## src/rtl/lut_accumulator.sv

```systemverilog
// -----------------------------------------------------------------------------
// lut_accumulator
//
// Purpose:
//   Second stage of the ternary LUT matrix engine. Each accepted beat brings
//   a freshly registered 16-entry LUT of signed 16-bit partial sums and one
//   5-bit weight code per output column. The code selects a LUT entry
//   (bits 3:0) and optionally negates it (bit 4). Entries 14 and 15 are the
//   null codes and contribute zero. The selected, sign-corrected terms are
//   summed into saturating per-column accumulators over a run of len_i
//   beats. The column sums are then offered to the requantisation stage
//   through a valid/ready handshake.
//
// Ports:
//   clk            rising-edge system clock
//   rst_n_i        asynchronous active-low reset
//   start_i        run start pulse, honoured only in IDLE
//   len_i          number of beats in the run, latched on start
//   lut_entries_i  16 x signed 16-bit LUT, entry k at [16k+15:16k]
//   w_code_i       N_COL x 5-bit weight codes, column c at [5c+4:5c]
//   in_valid_i     LUT and codes are valid this cycle
//   in_ready_o     beat accepted this cycle; also enables the upstream register
//   acc_o          N_COL x signed ACC_W column sums, column c at [ACC_W*c +: ACC_W]
//   out_valid_o    acc_o holds a completed result
//   out_ready_i    downstream accepts the result
//   busy_o         a run is in progress (state is not IDLE)
//   sat_o          sticky: some column clamped during the current run
// -----------------------------------------------------------------------------
module lut_accumulator #(
    parameter int N_COL = 4,
    parameter int ACC_W = 32,   // must be 18 or more
    parameter int LEN_W = 16
) (
    input  logic                     clk,
    input  logic                     rst_n_i,
    input  logic                     start_i,
    input  logic [LEN_W-1:0]         len_i,
    input  logic [255:0]             lut_entries_i,
    input  logic [5*N_COL-1:0]       w_code_i,
    input  logic                     in_valid_i,
    output logic                     in_ready_o,
    output logic [ACC_W*N_COL-1:0]   acc_o,
    output logic                     out_valid_o,
    input  logic                     out_ready_i,
    output logic                     busy_o,
    output logic                     sat_o
);

    typedef enum logic [1:0] {
        IDLE = 2'd0,
        ACC  = 2'd1,
        DONE = 2'd2
    } state_t;

    localparam logic signed [ACC_W-1:0] ACC_MAX = {1'b0, {(ACC_W-1){1'b1}}};
    localparam logic signed [ACC_W-1:0] ACC_MIN = {1'b1, {(ACC_W-1){1'b0}}};
    localparam logic [LEN_W:0]          CNT_ONE = {{LEN_W{1'b0}}, 1'b1};

    state_t state, state_nxt;

    logic [LEN_W-1:0]        len_q;
    // One bit wider than len so that a run of 2^LEN_W-1 beats never wraps.
    logic [LEN_W:0]          cnt;
    logic [LEN_W:0]          cnt_inc;

    logic signed [ACC_W-1:0] acc     [N_COL];
    logic signed [ACC_W-1:0] acc_nxt [N_COL];
    logic signed [ACC_W-1:0] acc_out [N_COL];
    logic [N_COL-1:0]        clamp;
    logic                    sat;

    logic                    beat;
    logic                    last_beat;

    // -------------------------------------------------------------------------
    // Beat acceptance and end-of-run detection
    // -------------------------------------------------------------------------
    assign beat      = (state == ACC) && in_valid_i;
    assign cnt_inc   = cnt + CNT_ONE;
    assign last_beat = beat && (cnt_inc == {1'b0, len_q});

    // -------------------------------------------------------------------------
    // Per-column term selection and saturating add
    // -------------------------------------------------------------------------
    always_comb begin : lane_math
        logic [4:0]         code;
        logic [3:0]         idx;
        logic [15:0]        raw;
        logic signed [16:0] ent;
        logic signed [16:0] term;
        logic [ACC_W:0]     sum;
        // NOTE: every combinational variable gets a value before any branch,
        // so no path can leave one unassigned and infer a latch.
        code  = '0;
        idx   = '0;
        raw   = '0;
        ent   = '0;
        term  = '0;
        sum   = '0;
        clamp = '0;
        for (int c = 0; c < N_COL; c++) begin
            acc_nxt[c] = acc[c];
        end

        for (int c = 0; c < N_COL; c++) begin
            code = w_code_i[5*c +: 5];
            idx  = code[3:0];
            raw  = lut_entries_i[{idx, 4'b0000} +: 16];
            // Indices 14 and 15 are the null weight codes.
            ent  = (idx >= 4'd14) ? 17'sd0 : {raw[15], raw};
            // 17-bit negate so that -(-32768) is the exact +32768.
            term = code[4] ? -ent : ent;
            sum  = {acc[c][ACC_W-1], acc[c]} + {{(ACC_W-16){term[16]}}, term};
            // Overflow iff the two top bits of the widened sum disagree; the
            // top bit then gives the true sign of the result.
            if (sum[ACC_W] != sum[ACC_W-1]) begin
                clamp[c]   = 1'b1;
                acc_nxt[c] = sum[ACC_W] ? ACC_MIN : ACC_MAX;
            end else begin
                acc_nxt[c] = sum[ACC_W-1:0];
            end
        end
    end

    // -------------------------------------------------------------------------
    // FSM: state register
    // -------------------------------------------------------------------------
    // NOTE: clocked state is written only with non-blocking assignments so
    // every register samples pre-edge values regardless of block order.
    always_ff @(posedge clk or negedge rst_n_i) begin
        if (!rst_n_i) begin
            state <= IDLE;
        end else begin
            state <= state_nxt;
        end
    end

    // -------------------------------------------------------------------------
    // FSM: next-state logic
    // -------------------------------------------------------------------------
    always_comb begin
        state_nxt = state;
        case (state)
            IDLE: begin
                if (start_i) begin
                    state_nxt = (len_i == '0) ? DONE : ACC;
                end
            end
            ACC: begin
                if (last_beat) begin
                    state_nxt = DONE;
                end
            end
            DONE: begin
                // start_i is deliberately not looked at here.
                if (out_ready_i) begin
                    state_nxt = IDLE;
                end
            end
            default: state_nxt = IDLE;
        endcase
    end

    // -------------------------------------------------------------------------
    // Datapath registers
    // -------------------------------------------------------------------------
    // NOTE: the accumulator and result arrays are small register banks, not
    // RAM, so they take the asynchronous reset like any other flop; a
    // mid-run reset must not leave a partial sum visible on acc_o.
    always_ff @(posedge clk or negedge rst_n_i) begin
        if (!rst_n_i) begin
            len_q <= '0;
            cnt   <= '0;
            sat   <= 1'b0;
            for (int c = 0; c < N_COL; c++) begin
                acc[c]     <= '0;
                acc_out[c] <= '0;
            end
        end else begin
            case (state)
                IDLE: begin
                    if (start_i) begin
                        len_q <= len_i;
                        cnt   <= '0;
                        sat   <= 1'b0;
                        for (int c = 0; c < N_COL; c++) begin
                            acc[c]     <= '0;
                            acc_out[c] <= '0;
                        end
                    end
                end
                ACC: begin
                    if (beat) begin
                        cnt <= cnt_inc;
                        sat <= sat | (|clamp);
                        for (int c = 0; c < N_COL; c++) begin
                            acc[c] <= acc_nxt[c];
                        end
                        // Snapshot the final sums on the closing beat so the
                        // result is registered the moment out_valid_o rises.
                        if (last_beat) begin
                            for (int c = 0; c < N_COL; c++) begin
                                acc_out[c] <= acc_nxt[c];
                            end
                        end
                    end
                end
                default: begin
                    // DONE: result and flags are held for the consumer.
                end
            endcase
        end
    end

    // -------------------------------------------------------------------------
    // Outputs
    // -------------------------------------------------------------------------
    assign in_ready_o  = (state == ACC);
    assign out_valid_o = (state == DONE);
    assign busy_o      = (state != IDLE);
    assign sat_o       = sat;

    always_comb begin
        acc_o = '0;
        for (int c = 0; c < N_COL; c++) begin
            acc_o[ACC_W*c +: ACC_W] = acc_out[c];
        end
    end

endmodule

```

## config.mk

```make
export PLATFORM = ihp-sg13g2
export DESIGN_NAME = lut_accumulator
export DESIGN_NICKNAME = d
export VERILOG_FILES = /design/src/rtl/lut_accumulator.sv
export SDC_FILE = /design/constraint.sdc
export NUM_CORES = 1
export LEC_CHECK = 0
export ABC_AREA = 1
export ABC_CLOCK_PERIOD_IN_PS = 6100
export BUFFER_PORTS_ARGS = -buffer_cell sg13g2_buf_1
export CORE_ASPECT_RATIO = 1.25
export CORE_UTILIZATION = 59
export CTS_CLUSTER_SIZE = 8
export DETAILED_ROUTE_END_ITERATION = 10
export GPL_ROUTABILITY_DRIVEN = 0
export PLACE_DENSITY = 0.81
export SETUP_SLACK_MARGIN = 0.2
export SYNTH_ARGS = -nofsm -noshare
export SYNTH_HDL_FRONTEND = slang
export SYNTH_SLANG_ARGS = --single-unit
```

## constraint.sdc

```tcl
create_clock -name clk -period 6.1 [get_ports clk]
set_input_delay 1.22 -clock clk [delete_from_list [all_inputs] [get_ports clk]]
set_output_delay 1.22 -clock clk [all_outputs]
set_load 0.05 [all_outputs]
```

==> impl_metrics.py, run 1 <==
metrics = {
    "setup_path": {
        "r2r_setup_slack_ns": 1.65,
        "r2r-start": "cnt[0]$_DFFE_PN0P_",
        "critPathMaxStageDelay_ns": 0.27,
        "critPathTopFamily": "simple AND/OR/NAND/NOR gates",
        "crit_path_frequent_cell": "nand2_2",
        "r2r_cells": 38,
        "worstSetupStartpointType": "input port",
        "cpMaxStageDelayCell": "buf_1",
        "critical_path_required_ns": 6.24,
        "arrival_ns": 5.71,
        "critPathLaunch": "w_code_i[3]",
        "cp_num_buf_inv": 7,
        "path_max_fanout": 8,
        "path_class": "input port to flop",
        "worstReg2RegEnd": "acc_o[77]$_DFFE_PN0P_",
        "end_kind": "flop",
    },
    "synthesis": {
        "synth_area_leaders": "dfrbpq_1, nand2_1, nand3_1, a21oi_1, o21ai_1",
        "yosysTopAreaCell": "dfrbpq_1",
        "synthCells": 4569,
        "synth.cell_area_sq_mm": 0.05429,
        "synth.top_cell.area_share_pct": 26.35,
        "avgSynthCellArea_sq_um": 11.88,
        "syn_nets": 4866,
        "yosys_warnings": 1,
        "synth_seq_cells": 292,
        "seq_area_frac_synth_pct": 26.35,
        "synth_ff_type": "dfrbpq_1",
        "ys_types": 38,
    },
    "clock_network": {
        "clock_latency_ns": 0.27,
        "cts.sinks": 292,
        "cts_made_buffers": 46,
        "htree_levels": 3,
        "cts_tree": "done",
        "clock_path_buffers": 3,
        "root_buffer": "buf_16",
        "postCtsHoldBufs": 0,
        "clk_pin_slew_ns": 0.03,
    },
    "placed_design": {
        "dp_hpwl_mm": 109.6,
        "io_buffers": 396,
    },
    "layout": {
        "fill_cells": 5134,
        "seqCellArea_sq_mm": 0.01430,
        "area_delta_synth_final_pct": 4.913,
        "multi_input_area_sq_mm": 0.03175,
        "fin_nets": 5349,
        "insertedDiodeCount": 0,
        "drive_gt1_share_pct": 6.569,
    },
    "global_route": {
        "grt_pass1_vias": 29887,
        "grt_max_degree": 9,
        "grt_pass1_wl_mm": 203.5,
        "grt.overflow.total": 0,
        "antenna_found_initial": 0,
        "grt_usage_pct": 14.77,
    },
    "sta": {
        "fmax_mhz": 179.7,
        "finalSetupTns_ns": 0,
        "fin_crit_sh_pct": 91.23,
        "slew_headroom_pct": 84.52,
        "rsz0062_at_grt": "false",
        "slew_violations": 0,
        "hold_viol": 0,
        "period_minus_slack_ns": 5.565,
        "finClkSkew_ns": 0.007367,
        "tightest_slew_ns": 0.3882,
        "setup_viol": 0,
        "drv_fanout": 0,
    },
    "outcome": {
        "status": "complete, no violations",
    },
    "drt": {
        "via_count": 31945,
        "postRouteAntennaNets": 0,
        "drtIter0Drc": 2616,
        "routedWlPerCell_um": 26.28,
        "dr.pass1.iters": 5,
        "wirelength_mm": 132.8,
        "drc_errors": 0,
        "viasPerCell": 6.321,
    },
    "die": {
        "rows": 89,
        "ios": 429,
        "nWellTaps": 0,
        "die-area_sq_mm": 0.1146,
        "die_w_um": 306.3,
        "die_y_um": 374.2,
        "start_util_pct": 59.61,
        "coreArea_sq_mm": 0.09108,
    },
    "pwr": {
        "ir_drop_v": 0.01520,
        "power_density_mw_per_mm2": 181.1,
        "p_leak_nw": 2393,
        "total_power_mw": 10.32,
    },
    "hold_path": {
        "min_to": "acc_o[99]$_DFFE_PN0P_",
        "hold_path.class": "flop to flop",
        "hold_depth": 2,
        "worstHoldStart": "acc_o[99]$_DFFE_PN0P_",
    },
    "run": {
        "maxCapViolCount": 0,
    },
}
-- state kept, by name (all words and copies together), names as in the netlist --
signal and count:
acc 128, acc_o 128, cnt 17, state 2, sat_o 1, len_q 16
-- layout make-up --
cell class	instances	share of cell area, %
Sequential cell	292	25.11
Clock buffer	49	3.902
Timing Repair Buffer	898	11.76
Multi-Input combinational cell	3481	55.75
Inverter	333	3.456
Clock inverter	1	0.01911
-- routing by layer --
layer	track usage [%]	vias to the layer above	wire [um]
Metal1	-	16032	-
Metal2	35.79	14278	62820
Metal3	23.50	1570	59050
Metal4	0.7717	65	9832
Metal5	0.2578	-	1134
-- how the worst max path moves through the flow --
stage                        endpoint  cells after the start
6_report         acc_o[1]$_DFFE_PN0P_                     36
5_1_grt         acc_o[43]$_DFFE_PN0P_                     38
4_1_cts            acc[1]$_DFFE_PN0P_                     36
3_5_place_dp       acc[1]$_DFFE_PN0P_                     36
3_3_place_gp   acc_o[102]$_DFFE_PN0P_                     36
2_1_floorplan     acc[86]$_DFFE_PN0P_                     40
-- cells in the final DEF (no fill, tap or decap), drive strengths merged, types with 7 or more instances in the layout --
cell and n:
nor2 204, or2 12, xnor2 170, nand3 527, a21oi 531, and2 37, a21o 97, dfrbpq 292
o21ai 519, nand2b 75, inv 334, mux2 16, nand2 1116, a22oi 9, nor2b 64, xor2 78
nor3 7, buf 947
-- power breakdown --
group	switching (mW)	internal, mW
Clock	0.588	1.17
Combinational	2.97	1.68
Sequential	0.313	3.59
Total	3.87	6.44
-- worst min-delay path, stage by stage, from the launching register on --
cell      delay, ns
dfrbpq_1       0.17
nand2_1        0.04
nand2_1        0.04
-- timing repair --
item | CTS | global route
setup buffers | 0 | 20
endpoints found under the setup margin | 0 | 146
resized for setup | 0 | 13
hold endpoints to repair | 0 | 0
-- through the flow --
step	worst slack, ns	instances	cell area [sq um]	utilization (%)	hold WS, ns
detailed placement	0.1038	4984	54500	59.84	0.2822
global route	0.2047	5054	56960	62.54	0.2987
finish	0.5349	5054	56960	62.54	0.2877
floorplan	1.735	4569	54290	-	0.2679
CTS	0.3994	5034	56730	62.29	0.2914
global placement	0.2333	4984	54500	59.84	0.2793
-- kinds of logic after synthesis --
kind of cell    synth area share, %
compound gates                20.40
xor+xnor                      6.631
buf+inv                       15.16
flops                         26.35
mux                          0.5347
simple gates                  30.92
-- cell usage after synthesis (15+ instances only) --
library cell	number
o21ai_1	519
buf_8	73
dfrbpq_1	292
buf_1	195
a21o_1	20
nor2_1	189
mux2_1	16
and2_1	37
a21o_2	77
a21oi_1	519
nand3_1	527
nand2_2	86
nand2b_1	67
xnor2_1	170
buf_2	93
nand2_1	1030
xor2_1	78
inv_2	15
nor2_2	15
nor2b_1	53
inv_1	304
buf_16	26
buf_4	75
Note: power is estimated with default switching activity, not from simulation.
==> run 2: changes to the inputs <==
Settings changed: CELL_PAD_IN_SITES_DETAIL_PLACEMENT from default to 1, CELL_PAD_IN_SITES_GLOBAL_PLACEMENT from default to 2, CORE_UTILIZATION 59 to 39, PLACE_DENSITY 0.81 to 0.85.
==> impl_metrics.py, run 2 (synthesis gave the netlist of run 1 again) <==
metrics = {
    "setup_path": {
        "arrival_ns": 5.65,
        "critPathMaxStageDelay_ns": 0.22,
        "r2r-start": "cnt[0]$_DFFE_PN0P_",
        "critPathTopFamily": "buffers and inverters",
        "worstSetupStartpointType": "input port",
        "path_max_fanout": 8,
        "end_kind": "flop",
        "path_class": "input port to flop",
        "crit_path_frequent_cell": "buf_1",
        "cpMaxStageDelayCell": "and2_1",
        "critPathLaunch": "w_code_i[3]",
        "critical_path_required_ns": 6.25,
        "cp_num_buf_inv": 15,
    },
    "layout": {
        "drive_gt1_share_pct": 6.854,
        "fill_cells": 10725,
        "fin_cells": 5077,
        "design_area_sq_mm": 0.05721,
        "multi_input_area_sq_mm": 0.03176,
        "layout_commonest_cell": "nand2_1",
        "area_delta_synth_final_pct": 5.384,
        "layout_common_cells": "nand2_1, buf_1, nand3_1, o21ai_1, a21oi_1",
        "seqCellArea_sq_mm": 0.01430,
        "fin_nets": 5372,
        "insertedDiodeCount": 0,
    },
    "clock_network": {
        "root_buffer": "buf_16",
        "clock_latency_ns": 0.28,
        "cts_made_buffers": 46,
        "cts.sinks": 292,
        "cts_tree": "done",
        "clk_pin_slew_ns": 0.02,
        "clock_path_buffers": 3,
        "htree_levels": 3,
        "postCtsHoldBufs": 0,
    },
    "drt": {
        "drc_errors": 0,
        "dr.pass1.iters": 5,
        "wirelength_mm": 154.6,
        "routedWlPerCell_um": 30.44,
        "dr_wl_metal4_mm": 5.719,
        "postRouteAntennaNets": 0,
        "wl_metal3_mm": 65.05,
        "dr.max_layer_used": "Metal5",
        "metal2Wirelength_mm": 83.76,
        "drtIter0Drc": 1715,
        "viasPerCell": 6.144,
        "via_count": 31192,
    },
    "global_route": {
        "grt_pass1_vias": 31680,
        "grt_max_degree": 9,
        "grt.overflow.total": 0,
        "grt_usage_pct": 11.88,
        "antenna_found_initial": 0,
        "grt_pass1_wl_mm": 232.7,
    },
    "sta": {
        "slew_headroom_pct": 80.35,
        "period_minus_slack_ns": 5.497,
        "drv_fanout": 0,
        "rsz0062_at_grt": "false",
        "setup_viol": 0,
        "fin_ws_ns": 0.6032,
        "hold_viol": 0,
        "fin_crit_sh_pct": 90.11,
        "finClkSkew_ns": 0.007377,
        "finalSetupTns_ns": 0,
        "slew_violations": 0,
        "tightest_slew_ns": 0.4927,
        "fmax_mhz": 181.9,
    },
    "pwr": {
        "swShare_pct": 38.18,
        "total_power_mw": 10.45,
        "switchingPower_mw": 3.991,
        "clock_power_share_pct": 17.2,
        "p_leak_nw": 4720,
        "p_comb_share_pct": 45.4,
        "power.internal_mw": 6.456,
        "ir_drop_v": 0.005399,
        "seq_power_share_pct": 37.3,
        "power_density_mw_per_mm2": 182.7,
    },
    "outcome": {
        "status": "complete, no violations",
    },
    "die": {
        "die_y_um": 452.1,
        "start_util_pct": 39.56,
        "die-area_sq_mm": 0.1667,
        "rows": 109,
        "ios": 429,
        "die_w_um": 368.7,
        "nWellTaps": 0,
        "coreArea_sq_mm": 0.1373,
    },
    "placed_design": {
        "placed_area_sq_mm": 0.05480,
        "dp_hpwl_mm": 130.9,
        "dp_slack_ns": 0.01805,
        "dp_cells": 5013,
        "io_buffers": 396,
    },
    "run": {
        "maxCapViolCount": 0,
    },
    "hold_path": {
        "worstHoldStart": "acc_o[23]$_DFFE_PN0P_",
        "hold_path.class": "flop to flop",
    },
}
-- run 2: power groups by stage --
stage	combinational (mW)	clock, mW	sequential [mW]
floorplan	3.46	0	4.25
global placement	4.66	0	3.91
detailed placement	4.76	0	3.92
CTS	4.79	1.82	3.91
global route	5.30	1.89	3.96
finish	4.75	1.80	3.90
-- run 2: tightest hold or removal path: stages, from the launching register on --
cell and delay [ns]:
dfrbpq_1 0.17, nand2_1 0.04, nand2_1 0.04
-- run 2: per-layer routing --
layer   GRT usage [%]  up-vias
Metal1              -    16083
Metal2          30.43    14455
Metal3          18.01      652
Metal4         0.3534        2
Metal5              0        -
-- run 2: path summary, 6_finish.rpt --
kind	slack, ns	end	cells after the start
min reg2reg	0.29	acc_o[23]$_DFFE_PN0P_	2
max	0.60	acc_o[0]$_DFFE_PN0P_	34
min	0.29	acc_o[23]$_DFFE_PN0P_	2
min in group asynchronous	1.20	acc_o[23]$_DFFE_PN0P_	1
max in group asynchronous	3.61	acc_o[38]$_DFFE_PN0P_	6
max reg2reg	1.60	acc_o[79]$_DFFE_PN0P_	38
-- run 2: metrics by stage --
| stage | util [%] | hold WS (ns) |
|---|---|---|
| detailed placement | 39.93 | 0.2825 |
| global route | 41.69 | 0.2991 |
| global placement | 39.93 | 0.2820 |
| CTS | 41.55 | 0.2914 |
| finish | 41.69 | 0.2875 |
| floorplan | - | 0.2679 |
-- run 2: layout make-up --
type                       count  area share [%]
clock buffer                  49           3.885
inverter                     333           3.441
multi-input combinational   3481           55.51
sequential                   292           25.00
timing repair buffer         921           12.15
clock inverter                 1         0.01903
-- run 2: timing repair --
item	4_1_cts	5_1_grt
endpoints found under the setup margin	0	204
setup buffers	0	14
gates resized for setup	0	13
==> run 3: changes to the inputs <==
Settings changed: PLACE_DENSITY 0.85 to 0.87.
==> impl_metrics.py, run 3 (synthesis gave the netlist of run 1 again) <==
metrics = {
    "clock_network": {
        "cts_tree": "done",
        "root_buffer": "buf_16",
        "clock_path_buffers": 3,
        "postCtsHoldBufs": 0,
        "cts_made_buffers": 46,
        "cts.sinks": 292,
        "htree_levels": 3,
        "clock_latency_ns": 0.29,
        "clk_pin_slew_ns": 0.02,
    },
    "die": {
        "die-area_sq_mm": 0.1667,
        "die_w_um": 368.7,
        "nWellTaps": 0,
        "rows": 109,
        "coreArea_sq_mm": 0.1373,
        "start_util_pct": 39.56,
        "ios": 429,
        "die_y_um": 452.1,
    },
    "setup_path": {
        "critPathTopFamily": "simple AND/OR/NAND/NOR gates",
        "critPathMaxStageDelay_ns": 0.20,
        "r2r_setup_slack_ns": 1.64,
        "r2r-start": "cnt[0]$_DFFE_PN0P_",
        "critPathLaunch": "w_code_i[3]",
        "worstReg2RegEnd": "acc_o[52]$_DFFE_PN0P_",
        "path_max_fanout": 8,
        "cp_num_buf_inv": 9,
        "end_kind": "flop",
        "crit_path_frequent_cell": "nand2_2",
        "cpMaxStageDelayCell": "buf_1",
        "arrival_ns": 5.71,
        "cp.depth": 40,
        "path_class": "input port to flop",
        "worstSetupStartpointType": "input port",
        "r2r_cells": 38,
        "endpoint": "acc_o[16]$_DFFE_PN0P_",
        "critical_path_required_ns": 6.26,
    },
    "sta": {
        "slew_headroom_pct": 80.60,
        "fmax_mhz": 180.1,
        "tightest_slew_ns": 0.4863,
        "hold_viol": 0,
        "period_minus_slack_ns": 5.553,
        "rsz0062_at_grt": "false",
        "slew_violations": 0,
        "hold_ws_ns": 0.2867,
        "fin_crit_sh_pct": 91.03,
        "finClkSkew_ns": 0.01962,
        "finalSetupTns_ns": 0,
        "setup_viol": 0,
        "drv_fanout": 0,
    },
    "drt": {
        "wirelength_mm": 155.9,
        "via_count": 31329,
        "wl_metal3_mm": 66.03,
        "drtIter0Drc": 1955,
        "routedWlPerCell_um": 30.69,
        "postRouteAntennaNets": 0,
        "dr.pass1.iters": 5,
        "dr.max_layer_used": "Metal5",
        "metal2Wirelength_mm": 83.95,
        "dr_wl_metal4_mm": 5.885,
        "drc_errors": 0,
        "viasPerCell": 6.167,
    },
    "layout": {
        "drive_gt1_share_pct": 6.890,
        "layout_common_cells": "nand2_1, buf_1, nand3_1, o21ai_1, a21oi_1",
        "fin_nets": 5375,
        "area_delta_synth_final_pct": 5.367,
        "fill_cells": 10767,
        "insertedDiodeCount": 0,
        "layout_commonest_cell": "nand2_1",
    },
    "outcome": {
        "status": "complete, no violations",
    },
    "run": {
        "maxCapViolCount": 0,
    },
    "global_route": {
        "antenna_found_initial": 0,
        "grt.overflow.total": 0,
        "grt_usage_pct": 11.92,
        "grt_pass1_vias": 31876,
        "grt_pass1_wl_mm": 233.5,
        "grt_max_degree": 9,
    },
    "placed_design": {
        "dp_hpwl_mm": 131.0,
        "io_buffers": 396,
    },
    "pwr": {
        "total_power_mw": 10.47,
        "power_density_mw_per_mm2": 183.0,
        "ir_drop_v": 0.006342,
        "p_leak_nw": 4715,
    },
    "hold_path": {
        "hold_path.class": "flop to flop",
    },
}
run 3: changes by cell type in the layout (fill, tap and decap cells not counted):
cell,before,now
buf_8,9,7
buf_4,5,4
buf_1,862,863
buf_2,45,50
run 3: worst min-delay path, stage by stage, from the launching register on:
cell	delay (ns)
dfrbpq_1	0.17
nand2_1	0.04
nand2_1	0.04
run 3: layout make-up:
type | instances | area [sq um] | share of cell area [%]
multi-input combinational | 3481 | 31760 | 55.52
clock buffer | 49 | 2223 | 3.885
sequential | 292 | 14300 | 25.01
clock inverter | 1 | 10.89 | 0.01903
inverter | 333 | 1969 | 3.441
timing repair buffer | 924 | 6940 | 12.13
run 3: what timing repair did:
| action | CTS | global route |
|---|---|---|
| hold endpoints to repair | 0 | 0 |
| gates resized for setup | 0 | 10 |
| endpoints found under the setup margin | 0 | 225 |
| setup buffers | 0 | 19 |
run 3: worst min path at each step:
stage	depth (start not counted)	start	end	slack (ns)
6_report	2	acc_o[2]$_DFFE_PN0P_	acc_o[2]$_DFFE_PN0P_	0.29
3_5_place_dp	2	acc_o[107]$_DFFE_PN0P_	acc_o[107]$_DFFE_PN0P_	0.28
3_3_place_gp	2	cnt[2]$_DFFE_PN0P_	cnt[2]$_DFFE_PN0P_	0.28
5_1_grt	2	acc_o[28]$_DFFE_PN0P_	acc_o[28]$_DFFE_PN0P_	0.30
4_1_cts	2	acc_o[107]$_DFFE_PN0P_	acc_o[107]$_DFFE_PN0P_	0.29
2_1_floorplan	2	cnt[2]$_DFFE_PN0P_	cnt[2]$_DFFE_PN0P_	0.27
run 3: metal layers:
layer   global-route usage (%)  up-vias
Metal1                       -    16091
Metal2                   30.33    14548
Metal3                   18.13      680
Metal4                  0.5034       10
Metal5                       0        -
run 3: power breakdown:
part	internal, mW	switching, mW
sequential	3.59	0.323
clock	1.17	0.622
combinational	1.69	3.07
run 3: metrics by stage:
stage	instance area (sq um)	std cells	setup WS [ns]	utilization [%]
2_1_floorplan	54290	4569	1.735	-
3_3_place_gp	54730	5011	0.1962	39.88
3_5_place_dp	54730	5011	0.1045	39.88
4_1_cts	56960	5061	0.4217	41.50
5_1_grt	57200	5080	0.2107	41.68
6_report	57200	5080	0.5470	41.68
